`src/rtl/frame_loopback_ctrl.sv`:
```
// ---------------------------------------------------------------------------
// frame_loopback_ctrl
//   Buffers one received PCD frame and, if it arrived clean, replays it byte
//   by byte to the tx block. Frames with rx errors, overflow, a partial byte
//   followed by more data, or no bytes are discarded with a frame_dropped
//   pulse.
//
// Optional build macro: FRAME_LOOPBACK_CTRL_STATS_EN
//   Adds saturating 16-bit counters frames_forwarded / frames_discarded.
//
// Ports
//   clk, rst_n            clock, async active-low reset
//   rx_soc / rx_eoc       start / end of received frame (1-cycle pulses)
//   rx_data[7:0]          received byte, LSB first
//   rx_data_bits[2:0]     valid bits in rx_data (0 = 8)
//   rx_data_valid         rx_data / rx_data_bits qualifier
//   rx_sequence_error,
//   rx_parity_error       rx error pulses
//   tx_data[7:0]          byte presented to tx (registered)
//   tx_data_bits[2:0]     valid bits in tx_data (0 = 8, registered)
//   tx_ready_to_send      tx_data holds a byte awaiting transmission
//   tx_req                tx consumed tx_data, wants the next one
//   busy                  state != IDLE
//   frame_dropped         1-cycle pulse when a frame is discarded
//   frames_forwarded,
//   frames_discarded      (stats build only) saturating frame counters
// ---------------------------------------------------------------------------
module frame_loopback_ctrl #(
    parameter int DEPTH = 16
) (
    input  logic       clk,
    input  logic       rst_n,
    input  logic       rx_soc,
    input  logic       rx_eoc,
    input  logic [7:0] rx_data,
    input  logic [2:0] rx_data_bits,
    input  logic       rx_data_valid,
    input  logic       rx_sequence_error,
    input  logic       rx_parity_error,
    output logic [7:0] tx_data,
    output logic [2:0] tx_data_bits,
    output logic       tx_ready_to_send,
    input  logic       tx_req,
    output logic       busy,
`ifdef FRAME_LOOPBACK_CTRL_STATS_EN
    output logic       frame_dropped,
    output logic [15:0] frames_forwarded,
    output logic [15:0] frames_discarded
`else
    output logic       frame_dropped
`endif
);

    localparam int AW = $clog2(DEPTH);
    localparam int CW = AW + 1;   // count must reach DEPTH itself

    typedef enum logic [1:0] {S_IDLE, S_RECV, S_SEND} state_t;

    state_t         r_state,     w_state_nxt;
    logic [CW-1:0]  r_count,     w_count_nxt;   // also the write pointer
    logic [CW-1:0]  r_rptr,      w_rptr_nxt;    // index of byte on tx_data
    logic           r_err,       w_err_nxt;
    logic [2:0]     r_last_bits, w_last_nxt;
    logic [7:0]     r_tx_data,   w_txd_nxt;
    logic [2:0]     r_tx_bits,   w_txb_nxt;
    logic           r_tx_rdy,    w_rdy_nxt;
    logic           r_drop,      w_drop_nxt;
    logic           w_mem_we;
    logic           w_fwd;
    logic           w_rx_err;
    logic [CW-1:0]  w_rptr_inc;

    logic [7:0]     r_mem [DEPTH];

    assign w_rx_err   = rx_sequence_error | rx_parity_error;
    assign w_rptr_inc = r_rptr + CW'(1);

    assign tx_data          = r_tx_data;
    assign tx_data_bits     = r_tx_bits;
    assign tx_ready_to_send = r_tx_rdy;
    assign busy             = (r_state != S_IDLE);
    assign frame_dropped    = r_drop;

    always_ff @(posedge clk or negedge rst_n) begin
        if (!rst_n) begin
            r_state     <= S_IDLE;
            r_count     <= '0;
            r_rptr      <= '0;
            r_err       <= 1'b0;
            r_last_bits <= 3'd0;
            r_tx_data   <= 8'd0;
            r_tx_bits   <= 3'd0;
            r_tx_rdy    <= 1'b0;
            r_drop      <= 1'b0;
        end else begin
            r_state     <= w_state_nxt;
            r_count     <= w_count_nxt;
            r_rptr      <= w_rptr_nxt;
            r_err       <= w_err_nxt;
            r_last_bits <= w_last_nxt;
            r_tx_data   <= w_txd_nxt;
            r_tx_bits   <= w_txb_nxt;
            r_tx_rdy    <= w_rdy_nxt;
            r_drop      <= w_drop_nxt;
        end
    end

    // Frame buffer: contents are don't-care after reset.
    always_ff @(posedge clk) begin
        if (w_mem_we) r_mem[r_count[AW-1:0]] <= rx_data;
    end

    always_comb begin
        w_state_nxt = r_state;
        w_count_nxt = r_count;
        w_rptr_nxt  = r_rptr;
        w_err_nxt   = r_err;
        w_last_nxt  = r_last_bits;
        w_txd_nxt   = r_tx_data;
        w_txb_nxt   = r_tx_bits;
        w_rdy_nxt   = r_tx_rdy;
        w_drop_nxt  = 1'b0;
        w_mem_we    = 1'b0;
        w_fwd       = 1'b0;

        case (r_state)
            S_IDLE: begin
                if (rx_soc) begin
                    w_state_nxt = S_RECV;
                    w_count_nxt = '0;
                    w_err_nxt   = 1'b0;
                    w_last_nxt  = 3'd0;
                end
            end

            S_RECV: begin
                if (rx_soc) begin
                    // restart: drop what was collected, keep receiving
                    w_count_nxt = '0;
                    w_err_nxt   = 1'b0;
                    w_last_nxt  = 3'd0;
                end else if (rx_eoc) begin
                    // Error pulses coincident with eoc still spoil the frame;
                    // a data byte on the eoc cycle is not part of the frame.
                    if (r_err || w_rx_err || r_count == '0) begin
                        w_drop_nxt  = 1'b1;
                        w_state_nxt = S_IDLE;
                    end else begin
                        w_fwd       = 1'b1;
                        w_state_nxt = S_SEND;
                        w_rdy_nxt   = 1'b1;
                        w_rptr_nxt  = '0;
                        w_txd_nxt   = r_mem[0];
                        w_txb_nxt   = (r_count == CW'(1)) ? r_last_bits : 3'd0;
                    end
                end else begin
                    if (w_rx_err) w_err_nxt = 1'b1;
                    if (rx_data_valid) begin
                        w_last_nxt = rx_data_bits;
                        // only the final byte of a frame may be partial
                        if (r_last_bits != 3'd0) w_err_nxt = 1'b1;
                        if (r_count == CW'(DEPTH)) begin
                            w_err_nxt = 1'b1;
                        end else begin
                            w_mem_we    = 1'b1;
                            w_count_nxt = r_count + CW'(1);
                        end
                    end
                end
            end

            S_SEND: begin
                if (rx_soc) begin
                    // new frame pre-empts replay, even against a tx_req
                    w_state_nxt = S_RECV;
                    w_rdy_nxt   = 1'b0;
                    w_count_nxt = '0;
                    w_err_nxt   = 1'b0;
                    w_last_nxt  = 3'd0;
                end else if (tx_req) begin
                    if (w_rptr_inc < r_count) begin
                        w_rptr_nxt = w_rptr_inc;
                        w_txd_nxt  = r_mem[w_rptr_inc[AW-1:0]];
                        w_txb_nxt  = (w_rptr_inc + CW'(1) == r_count) ? r_last_bits : 3'd0;
                    end else begin
                        w_rdy_nxt   = 1'b0;
                        w_state_nxt = S_IDLE;
                    end
                end
            end

            default: w_state_nxt = S_IDLE;
        endcase
    end

`ifdef FRAME_LOOPBACK_CTRL_STATS_EN
    logic [15:0] r_fwd_cnt, r_disc_cnt;

    always_ff @(posedge clk or negedge rst_n) begin
        if (!rst_n) begin
            r_fwd_cnt  <= 16'd0;
            r_disc_cnt <= 16'd0;
        end else begin
            if (w_fwd && r_fwd_cnt != 16'hFFFF)       r_fwd_cnt  <= r_fwd_cnt + 16'd1;
            if (w_drop_nxt && r_disc_cnt != 16'hFFFF) r_disc_cnt <= r_disc_cnt + 16'd1;
        end
    end

    assign frames_forwarded = r_fwd_cnt;
    assign frames_discarded = r_disc_cnt;
`endif

endmodule

```
`config.mk`:
```
export PLATFORM = ihp-sg13g2
export DESIGN_NAME = frame_loopback_ctrl
export DESIGN_NICKNAME = d
export VERILOG_FILES = /design/src/rtl/frame_loopback_ctrl.sv
export SDC_FILE = /design/constraint.sdc
export NUM_CORES = 1
export LEC_CHECK = 0
export BUFFER_PORTS_ARGS = -buffer_cell sg13g2_buf_2
export CORE_UTILIZATION = 30
export DETAILED_ROUTE_END_ITERATION = 10
export MAX_ROUTING_LAYER = Metal4
export SLEW_MARGIN = 0
export SYNTH_ARGS = -nofsm -noshare
export SYNTH_HDL_FRONTEND = slang
export SYNTH_SLANG_ARGS = --single-unit
```
`constraint.sdc`:
```
create_clock -name clk -period 1.6 [get_ports clk]
set_clock_uncertainty 0.05 [all_clocks]
set_input_delay 0.08 -clock clk [delete_from_list [all_inputs] [get_ports clk]]
set_output_delay 0.08 -clock clk [all_outputs]
set_load 0.02 [all_outputs]
```
==> summary.txt, run 1 <==
status: finished with violations
failing checks: max-fanout violations
Setup CP Type: reg -> reg
setup TNS: 0 ns
GR Util Metal3: 0.0932
unrepaired setup endpoints after global routing: no
buffers added on ports: 32
CTS tree: done
vias per cell: 5.94
Worst setup EP type: register
Final period util: 0.928
initial antenna violation count: 0
maximum VDD drop: 0.00604 V
commonest non-fill, non-tap cell in the layout: dfrbpq_1
Ys Warns: 1
global-route usage over all layers: 0.0756
Critical Path Fanout Max: 8
Syn Inst Count: 628
sw power: 2.23 mW
Unique masters post-synth: 35
share of the synthesized area in the top cell type: 0.531
global placement routability congestion: 0.554
Seq pwr share: 0.483
Worst EP arrival: 1.68 ns
Final Setup Violations: 0
Tapcells: 0
Synth Register Bits: 157
Die W: 255 µm
dpl hpwl: 18700 µm
GR peak layer: Metal2
vias in the first global route: 5762
switching part of the total: 0.188
die area: 64900 µm²
antenna cells: 0
GRT Residual Overflow: 0
nets: 901
final setup margin: 0.115 ns
Cell Rows: 57
HP Class: in -> reg
mapped cell area: 14500 µm²
grt Metal4 use: 0.000467
clock tree root buffer cell: buf_8
I/O Pins: 33
Clock Path Buffers: 3
Core Region: 47300 µm²
first-pass GRT wire length: 40900 µm
Post-Route WL: 26300 µm
largest net degree at the start of global routing: 17
clock slew at reported path FFs: 0.03 ns
Pint: 9.63 mW
Pleak: 1960 nW
main flop type after synthesis: dfrbpq_1
Max-slew headroom: 0.868
Seq/Total Area, Yosys: 0.531
die height: 255 µm
drc violations: 0
First DRT Iteration DRCs: 236
Routed Antenna Nets: 0
share of cells above drive strength 1: 0.157
clock sink count: 157
Synth area leader: dfrbpq_1
Num CTS Buffers: 49
Routed WL per cell: 29.7 µm
Initial Utilization: 0.306
Avg Inst Size Synth: 23.0 µm²
drt pass-1 iters: 4
placed cell area: 15900 µm²
Synth area leaders: dfrbpq_1 (53%), mux2_1 (18%), mux4_1 (8.4%)
nature of the critical path startpoint: register
Max H-tree Level: 5
GRT Metal2 Usage: 0.128
Clk pwr share: 0.365
Comb pwr share: 0.152
CP required: 1.80 ns
most frequent cells in the layout: dfrbpq_1 (153), mux2_1 (147), tiehi (128)
area growth from synthesis to layout: 22.5%
clock latency on the worst-skew pair: 0.37 ns
Post-Place Worst Slack: -0.0506 ns
fmax: 673 MHz
design area: 17700 µm²
Final Hold Fails: 0
Tmin final: 1.48 ns
vias: 5248
PD cells: 669 nW/µm²
Least-Margin Pin Slew: 0.331 ns
MaxCap Viol Count: 0
max-fanout violation count: 1
Slew Viols, Final: 0
layer usage:
| layer | vias to the layer above | wire, µm |
|---|---|---|
| Metal1 | 2778 | - |
| Metal2 | 2389 | 13200 |
| Metal3 | 81 | 12400 |
| Metal4 | 0 | 669 |
| Metal5 | - | 0 |
state kept, by name (all words and copies together), names as in the netlist:
| name | cells |
|---|---|
| r_mem | 128 |
| tx_data | 8 |
| r_count | 5 |
| r_rptr | 5 |
| r_last_bits | 3 |
| tx_data_bits | 3 |
| r_state | 2 |
| frame_dropped | 1 |
| r_err | 1 |
| tx_ready_to_send | 1 |
stage by stage:
step,util,hold slack [ns],instances,power [mW]
finish,0.375,0.0206,883,11.9
global route,0.375,0.0142,883,12.2
floorplan,-,0.127,755,7.04
CTS,0.374,0.000399,881,11.9
global placement,0.336,0.211,814,7.50
detailed placement,0.336,0.213,814,7.51
cell usage after synthesis, types with 2 or more instances:
library cell  number
dfrbpq_1         157
mux2_1           147
buf_1             36
mux4_1            32
o21ai_1           28
nor2_1            21
nand2b_1          20
nand2_1           19
a21oi_1           17
inv_1             17
buf_4             15
nand3_1           12
a22oi_1            9
nor3_1             9
a21o_1             8
and2_1             8
buf_8              8
nor2b_1            8
a221oi_1           7
buf_2              7
xnor2_1            7
nand3b_1           5
nand4_1            5
or2_1              5
nor3_2             3
xor2_1             3
and3_1             2
and4_1             2
nor2b_2            2
nor4_1             2
nor4_2             2
or3_1              2
critical path: stages (launching register included):
cell and delay [ns]:
dfrbpq_1 0.20, inv_4 0.04, nor3_2 0.09, nor2b_2 0.14, and2_1 0.18, nand3b_1 0.10, buf_1 0.13, nor3_2 0.08
buf_4 0.17, mux2_1 0.18
repair_timing:
action	CTS	global route
cloned	0	0
hold buffers	14	0
setup buffers	1	2
setup endpoints to repair	6	54
endpoints found under the hold margin	27	0
pin swaps	1	3
gates resized for setup	3	12
power by group through the flow:
stage          clock [mW]  sequential (mW)  combinational, mW
6_report             4.32             5.73               1.81
5_1_grt              4.54             5.75               1.96
4_1_cts              4.36             5.73               1.78
3_5_place_dp            0             5.77               1.73
3_3_place_gp            0             5.77               1.73
2_1_floorplan           0             5.75               1.29
layout make-up:
cell class              instances  area (µm²)
fillers                      2870       29500
flip-flops and latches        157        7700
multi-input cells             386        5950
repair buffers                142        1540
clock buffers                  49        1500
tie cells                     128         929
inverters                      18         103
clock inverters                 3        16.3
final timing paths:
kind	slack, ns	endpoint	cells past startpoint	start
min reg2reg	0.24	tx_ready_to_send	2	tx_ready_to_send
min	0.02	frame_dropped	4	rx_parity_error
max in group asynchronous	0.91	tx_data[7]	3	rst_n
min in group asynchronous	0.25	r_state[1]	2	rst_n
max	0.12	r_mem[2][5]	9	r_state[0]
max reg2reg	0.12	r_mem[2][5]	9	r_state[0]
kinds of logic (layout without fill, tap and decap cells):
logic type / after synthesis / count (layout) / share of synthesized area
flops: 157 / 157 / 0.531
compound gates: 69 / 69 / 0.0490
mux: 179 / 179 / 0.268
xor+xnor: 10 / 10 / 0.0100
simple gates: 128 / 128 / 0.0830
buf+inv: 84 / 212 / 0.0577
other cells: 1 / 128 / 0.000501
No activity file was read; power rests on OpenSTA's default activity.
==> inputs of run 2 (changes only) <==
--- a/config.mk
+++ b/config.mk
@@ -5,10 +5,11 @@
 export SDC_FILE = /design/constraint.sdc
 export NUM_CORES = 1
 export LEC_CHECK = 0
-export BUFFER_PORTS_ARGS = -buffer_cell sg13g2_buf_2
+export BUFFER_PORTS_ARGS = -buffer_cell sg13g2_buf_4
 export CORE_UTILIZATION = 30
 export DETAILED_ROUTE_END_ITERATION = 10
 export MAX_ROUTING_LAYER = Metal4
+export SKIP_LAST_GASP = 1
 export SLEW_MARGIN = 0
 export SYNTH_ARGS = -nofsm -noshare
 export SYNTH_HDL_FRONTEND = slang
==> summary.txt, run 2 (synthesis gave the netlist of run 1 again) <==
status: finished with violations
failing checks: max-fanout violations
most frequent cells in the layout: dfrbpq_1 (154), mux2_1 (147), tiehi (128)
Clk pwr share: 0.363 (-0.002)
Pint: 9.65 mW (+0.26%)
Cell Rows: 57 (unchanged)
buffers added on ports: 32 (unchanged)
Core Region: 47300 µm² (unchanged)
CTS tree: done
Critical Path Fanout Max: 8 (unchanged)
dpl hpwl: 18600 µm (-0.30%)
MaxCap Viol Count: 0 (unchanged)
Comb pwr share: 0.155 (+0.003)
Setup CP Type: reg -> reg
Num CTS Buffers: 49 (unchanged)
Post-Route WL: 26000 µm (-1.2%)
Final Setup Violations: 0 (unchanged)
clock tree root buffer cell: buf_8
switching part of the total: 0.187 (-0.00105)
Final Hold Fails: 0 (unchanged)
vias in the first global route: 5732 (-0.52%)
sw power: 2.22 mW (-0.43%)
unrepaired setup endpoints after global routing: yes
Worst EP arrival: 1.73 ns (+0.05 ns)
clock latency on the worst-skew pair: 0.37 ns (about the same)
slowest CP cell: dfrbpq_1
HP Class: in -> reg
die height: 255 µm (unchanged)
GRT Residual Overflow: 0 (unchanged)
initial antenna violation count: 0 (unchanged)
Clock Path Buffers: 3 (unchanged)
I/O Pins: 33 (unchanged)
Max-slew headroom: 0.856 (-0.0124)
Seq pwr share: 0.483 (about the same)
CP max stage delay: 0.26 ns (+0.06 ns)
vias: 5365 (+2.2%)
count of buffer and inverter cells on the critical path: 3 (unchanged)
Pleak: 1950 nW (-0.94%)
maximum VDD drop: 0.0124 V (+110%)
Tapcells: 0 (unchanged)
Final period util: 0.956 (+0.0280)
worst hold slack: 0.0437 ns (+0.0231 ns)
nature of the critical path startpoint: register
Cell Chain, Critical Path: buf_4 > buf_4 > buf_8 > mux4_1 > mux2_1 > nor2_1 > a221oi_1 > mux2_1
Worst setup EP type: register
drc violations: 0 (unchanged)
cell family with most CP delay: multiplexers
antenna cells: 0 (unchanged)
global-route usage over all layers: 0.0752 (-0.000448)
clock slew at reported path FFs: 0.03 ns (about the same)
vias per cell: 5.97 (+0.52%)
number of flip-flops under the largest register name: 128 (unchanged)
die area: 64900 µm² (unchanged)
max-fanout violation count: 1 (unchanged)
share of cells above drive strength 1: 0.151 (-0.00597)
setup TNS: 0 ns (unchanged)
first-pass GRT wire length: 40900 µm (unchanged)
fmax: 654 MHz (-2.9%)
Routed Antenna Nets: 0 (unchanged)
fillers: 2867 (-0.10%)
design area: 18000 µm² (+1.7%)
Tmin final: 1.53 ns (+0.0447 ns)
clock sink count: 157 (unchanged)
area growth from synthesis to layout: 24.6%
Die W: 255 µm (unchanged)
CP required: 1.80 ns (about the same)
global placement routability congestion: 0.572 (+3.2%)
drt pass-1 iters: 4 (unchanged)
commonest non-fill, non-tap cell in the layout: dfrbpq_1
largest net degree at the start of global routing: 17 (unchanged)
nets: 916 (+1.7%)
Slew Viols, Final: 0 (unchanged)
Least-Margin Pin Slew: 0.362 ns (+0.0311 ns)
First DRT Iteration DRCs: 268 (+14%)
Max H-tree Level: 5 (unchanged)
Routed WL per cell: 28.9 µm (-2.8%)
placed cell area: 16100 µm² (+1.2%)
PD cells: 658 nW/µm² (-1.6%)
Initial Utilization: 0.306 (unchanged)
## run 2: routing by layer
metal   vias up  global-route usage  wire length (µm)
Metal5        -                   -                 0
Metal4        0            0.000533               476
Metal3       77              0.0900             11800
Metal2     2463               0.131             13700
Metal1     2825                   -                 -
## run 2: per-stage QoR
step                std cells  utilization  worst slack, ns  power [mW]
floorplan                 755            -           0.0548        7.04
global placement          817        0.341           0.0589        7.56
detailed placement        817        0.341           0.0169        7.58
CTS                       886        0.379          0.00635        11.9
global route              898        0.382          -0.0249        12.3
finish                    898        0.382           0.0704        11.9
## run 2: repair_timing
| action | 4_1_cts | 5_1_grt |
|---|---|---|
| setup buffers | 0 | 12 |
| hold buffers | 17 | 0 |
| endpoints found under the hold margin | 52 | 0 |
| pin swaps | 0 | 7 |
| endpoints found under the setup margin | 1 | 109 |
| gates resized for setup | 1 | 13 |
## run 2: layout make-up
type	count	area, µm²	area share
tie cells	128	929	0.0515
multi-input cells	386	5950	0.330
flip-flops and latches	157	7700	0.427
inverters	18	103	0.00573
clock inverters	3	16.3	0.000905
clock buffers	49	1500	0.0834
repair buffers	157	1840	0.102
## run 2: power groups by stage
| stage | logic, mW | registers (mW) | clock network (mW) |
|---|---|---|---|
| finish | 1.84 | 5.73 | 4.31 |
| global route | 1.99 | 5.75 | 4.52 |
| CTS | 1.83 | 5.73 | 4.33 |
| detailed placement | 1.80 | 5.78 | 0 |
| global placement | 1.79 | 5.77 | 0 |
| floorplan | 1.29 | 5.75 | 0 |
## run 2: path summary, 6_finish.rpt
path | start | end | slack (ns) | cells past startpoint
min reg2reg | tx_ready_to_send | tx_ready_to_send | 0.25 | 2
max in group asynchronous | rst_n | r_last_bits[1] | 0.77 | 4
min in group asynchronous | rst_n | tx_data[6] | 0.23 | 2
min | rx_data[7] | r_mem[13][7] | 0.04 | 3
max | r_rptr[1] | tx_data[5] | 0.07 | 8
max reg2reg | r_rptr[1] | tx_data[5] | 0.07 | 8
## run 2: worst register-to-register path, stage by stage, from the launching register on
cell and delay [ns]:
dfrbpq_1 0.26, buf_4 0.20, buf_4 0.17, buf_8 0.11, mux4_1 0.22, mux2_1 0.12, nor2_1 0.08, a221oi_1 0.06
mux2_1 0.14
==> inputs of run 3 (changes only) <==
--- a/config.mk
+++ b/config.mk
@@ -5,6 +5,7 @@
 export SDC_FILE = /design/constraint.sdc
 export NUM_CORES = 1
 export LEC_CHECK = 0
+export ABC_AREA = 1
 export BUFFER_PORTS_ARGS = -buffer_cell sg13g2_buf_4
 export CORE_UTILIZATION = 30
 export DETAILED_ROUTE_END_ITERATION = 10
==> summary.txt, run 3 <==
largest family of logic cells by synthesized area: simple AND/OR/NAND/NOR gates
design area: 17200 µm² (-4.9%)
number of flip-flops under the largest register name: 128 (unchanged)
clock tree root buffer cell: buf_8
Setup CP Type: reg -> reg
Final Power: 13.5 mW (+13%)
first-pass GRT wire length: 43300 µm (+5.8%)
final setup margin: 0.121 ns (+0.0506 ns)
Die W: 247 µm (-3.1%)
max-fanout violation count: 1 (unchanged)
placed cell area: 15200 µm² (-5.4%)
Post-synth top cells: nand2_1 (191), dfrbpq_1 (157), o21ai_1 (144), a22oi_1 (50), nand3_1 (43)
most frequent cell after synthesis: nand2_1
Synth area leaders: dfrbpq_1 (57%), nand2_1 (10%), o21ai_1 (9.7%)
Routed Metal2 length: 14100 µm (+3.0%)
Max-slew headroom: 0.882 (+0.0262)
Routed Antenna Nets: 0 (unchanged)
hold worst-path end: r_state[1]
largest net degree at the start of global routing: 17 (unchanged)
main flop type after synthesis: dfrbpq_1
vias in the first global route: 6583 (+15%)
drc violations: 0 (unchanged)
Tapcells: 0 (unchanged)
CP required: 1.79 ns (about the same)
Post-Place Worst Slack: 0.0280 ns (+0.0111 ns)
buffers added on ports: 32 (unchanged)
vias: 6347 (+18%)
global-route usage over all layers: 0.0842 (+0.00904)
Ys Warns: 1 (unchanged)
Core Region: 43900 µm² (-7.1%)
nature of the critical path startpoint: register
Metal4 Wirelength: 1050 µm (+120%)
PD cells: 785 nW/µm² (+19%)
global placement routability congestion: 0.551 (-3.7%)
maximum VDD drop: 0.0118 V (-5.3%)
Initial Utilization: 0.307 (about the same)
Least-Margin Pin Slew: 0.296 ns (-0.0657 ns)
post-synthesis xor/xnor area fraction: 0.00431 (-0.00571)
drt pass-1 iters: 5 (+1)
Cell Rows: 55 (-3.5%)
Final period util: 0.924 (-0.0316)
Synth area leader: dfrbpq_1
die height: 247 µm (-3.1%)
worst hold slack: 0.0458 ns (+0.00205 ns)
simple-gate area share of the yosys netlist: 0.198 (+0.115)
Final Setup Violations: 0 (unchanged)
Worst EP arrival: 1.67 ns (-0.06 ns)
area growth from synthesis to layout: 27.5%
Hold Path Origin: rx_parity_error
Unique masters post-synth: 30 (-14%)
Critical Path Fanout Max: 8 (unchanged)
post-synthesis mux area share: 0.0108 (-0.258)
Synth Register Bits: 157 (unchanged)
Slew Viols, Final: 0 (unchanged)
vias per cell: 5.81 (-2.8%)
share of cells above drive strength 1: 0.143 (-0.00872)
mapped cell area: 13500 µm² (-7.0%)
Compound-Gate Fraction of Synth Area: 0.155 (+0.106)
CTS tree: done
Routed WL per cell: 25.3 µm (-13%)
Post-Route WL: 27600 µm (+6.4%)
I/O Pins: 33 (unchanged)
Final Hold Fails: 0 (unchanged)
worst reg2reg endpoint: tx_data[1]
initial antenna violation count: 0 (unchanged)
status: finished with violations
Syn Inst Count: 815 (+30%)
CP Launch Point: r_rptr[1]
Avg Inst Size Synth: 16.5 µm² (-28%)
HP Class: in -> reg
R2R Path Start: r_rptr[1]
clock sink count: 157 (unchanged)
Metal3 routed WL: 12500 µm (+5.9%)
Max H-tree Level: 5 (unchanged)
failing checks: max-fanout violations
MaxCap Viol Count: 0 (unchanged)
share of the synthesized area in the top cell type: 0.572 (+0.0402)
fmax: 676 MHz (+3.4%)
commonest non-fill, non-tap cell in the layout: nand2_1
dpl hpwl: 20600 µm (+11%)
worst reg2reg setup slack: 0.12 ns (+0.05 ns)
most frequent cells in the layout: nand2_1 (191), dfrbpq_1 (156), o21ai_1 (144)
First DRT Iteration DRCs: 257 (-4.1%)
Seq/Total Area, Yosys: 0.572 (+0.0402)
Num CTS Buffers: 49 (unchanged)
Worst setup EP type: register
nets: 1111 (+21%)
Clock Path Buffers: 3 (unchanged)
clock slew at reported path FFs: 0.03 ns (about the same)
Pleak: 1770 nW (-9.2%)
clock latency on the worst-skew pair: 0.38 ns (about the same)
Reg2Reg Depth: 15 (+7)
antenna cells: 0 (unchanged)
die area: 60900 µm² (-6.1%)
Hold Path Cell Cnt: 5 (+2)
Tmin final: 1.48 ns (-0.0506 ns)
GRT Residual Overflow: 0 (unchanged)
-- run 3: worst max-delay path by stage --
stage	endpoint	slack [ns]
after CTS	tx_data[2]	0.01
after floorplan	tx_data[0]	0.24
after global placement	tx_data[2]	0.04
after detailed placement	tx_data[2]	0.03
after global routing	tx_data[1]	-0.002
final	tx_data[1]	0.12
-- run 3: kinds of logic (layout without fill, tap and decap cells) --
logic type	count (synthesis)	in the layout
and+or+nand+nor	326	326
AOI/OAI and AO/OA	218	218
DFF	157	157
buffers and inverters	101	252
muxes	8	8
xor gates and xnor gates	4	4
other	1	128
-- run 3: metal layers --
layer   up-vias  share of wire  global-route usage
Metal1     3330              -                   -
Metal2     2875           0.51               0.146
Metal3      142           0.45              0.0995
Metal4        0          0.038             0.00272
Metal5        -              0                   -
-- run 3: critical path: stages, from the launching register on --
cell	delay (ns)
dfrbpq_2	0.20
nand2_2	0.09
nor2b_2	0.08
nand2_2	0.07
nand2_2	0.04
nand2_1	0.08
nand2_2	0.06
nand2_2	0.06
nor2_2	0.08
nand2_2	0.06
nand3_1	0.05
nand2_2	0.15
inv_8	0.06
buf_1	0.12
nand2_2	0.06
o21ai_1	0.04
-- run 3: through the flow --
step / utilization / instances / TNS, ns
2_1_floorplan: - / 942 / 0
3_3_place_gp: 0.347 / 1012 / 0
3_5_place_dp: 0.347 / 1012 / 0
4_1_cts: 0.388 / 1082 / 0
5_1_grt: 0.391 / 1093 / -0.00247
6_report: 0.391 / 1093 / 0
-- run 3: final cells by class --
| class | instances | area, µm² |
|---|---|---|
| clock buffer | 49 | 1500 |
| tie | 128 | 929 |
| multi-input combinational | 556 | 4950 |
| sequential | 157 | 7690 |
| inverter | 42 | 247 |
| fill | 2764 | 26800 |
| clock inverter | 3 | 16.3 |
| timing repair buffer | 158 | 1810 |
-- run 3: repair_timing --
action                                  4_1_cts  5_1_grt
endpoints found under the setup margin        0       69
hold endpoints to repair                     56        0
hold buffers                                 18        0
setup buffers                                 0       11
resized for setup                             0        9
-- run 3: where the power goes --
| group | total [mW] | switching [mW] | internal, mW |
|---|---|---|---|
| clock network | 4.32 | 1.35 | 2.97 |
| registers | 6.33 | 0.255 | 6.08 |
| logic | 2.81 | 1.65 | 1.17 |
| total | 13.5 | 3.25 | 10.2 |
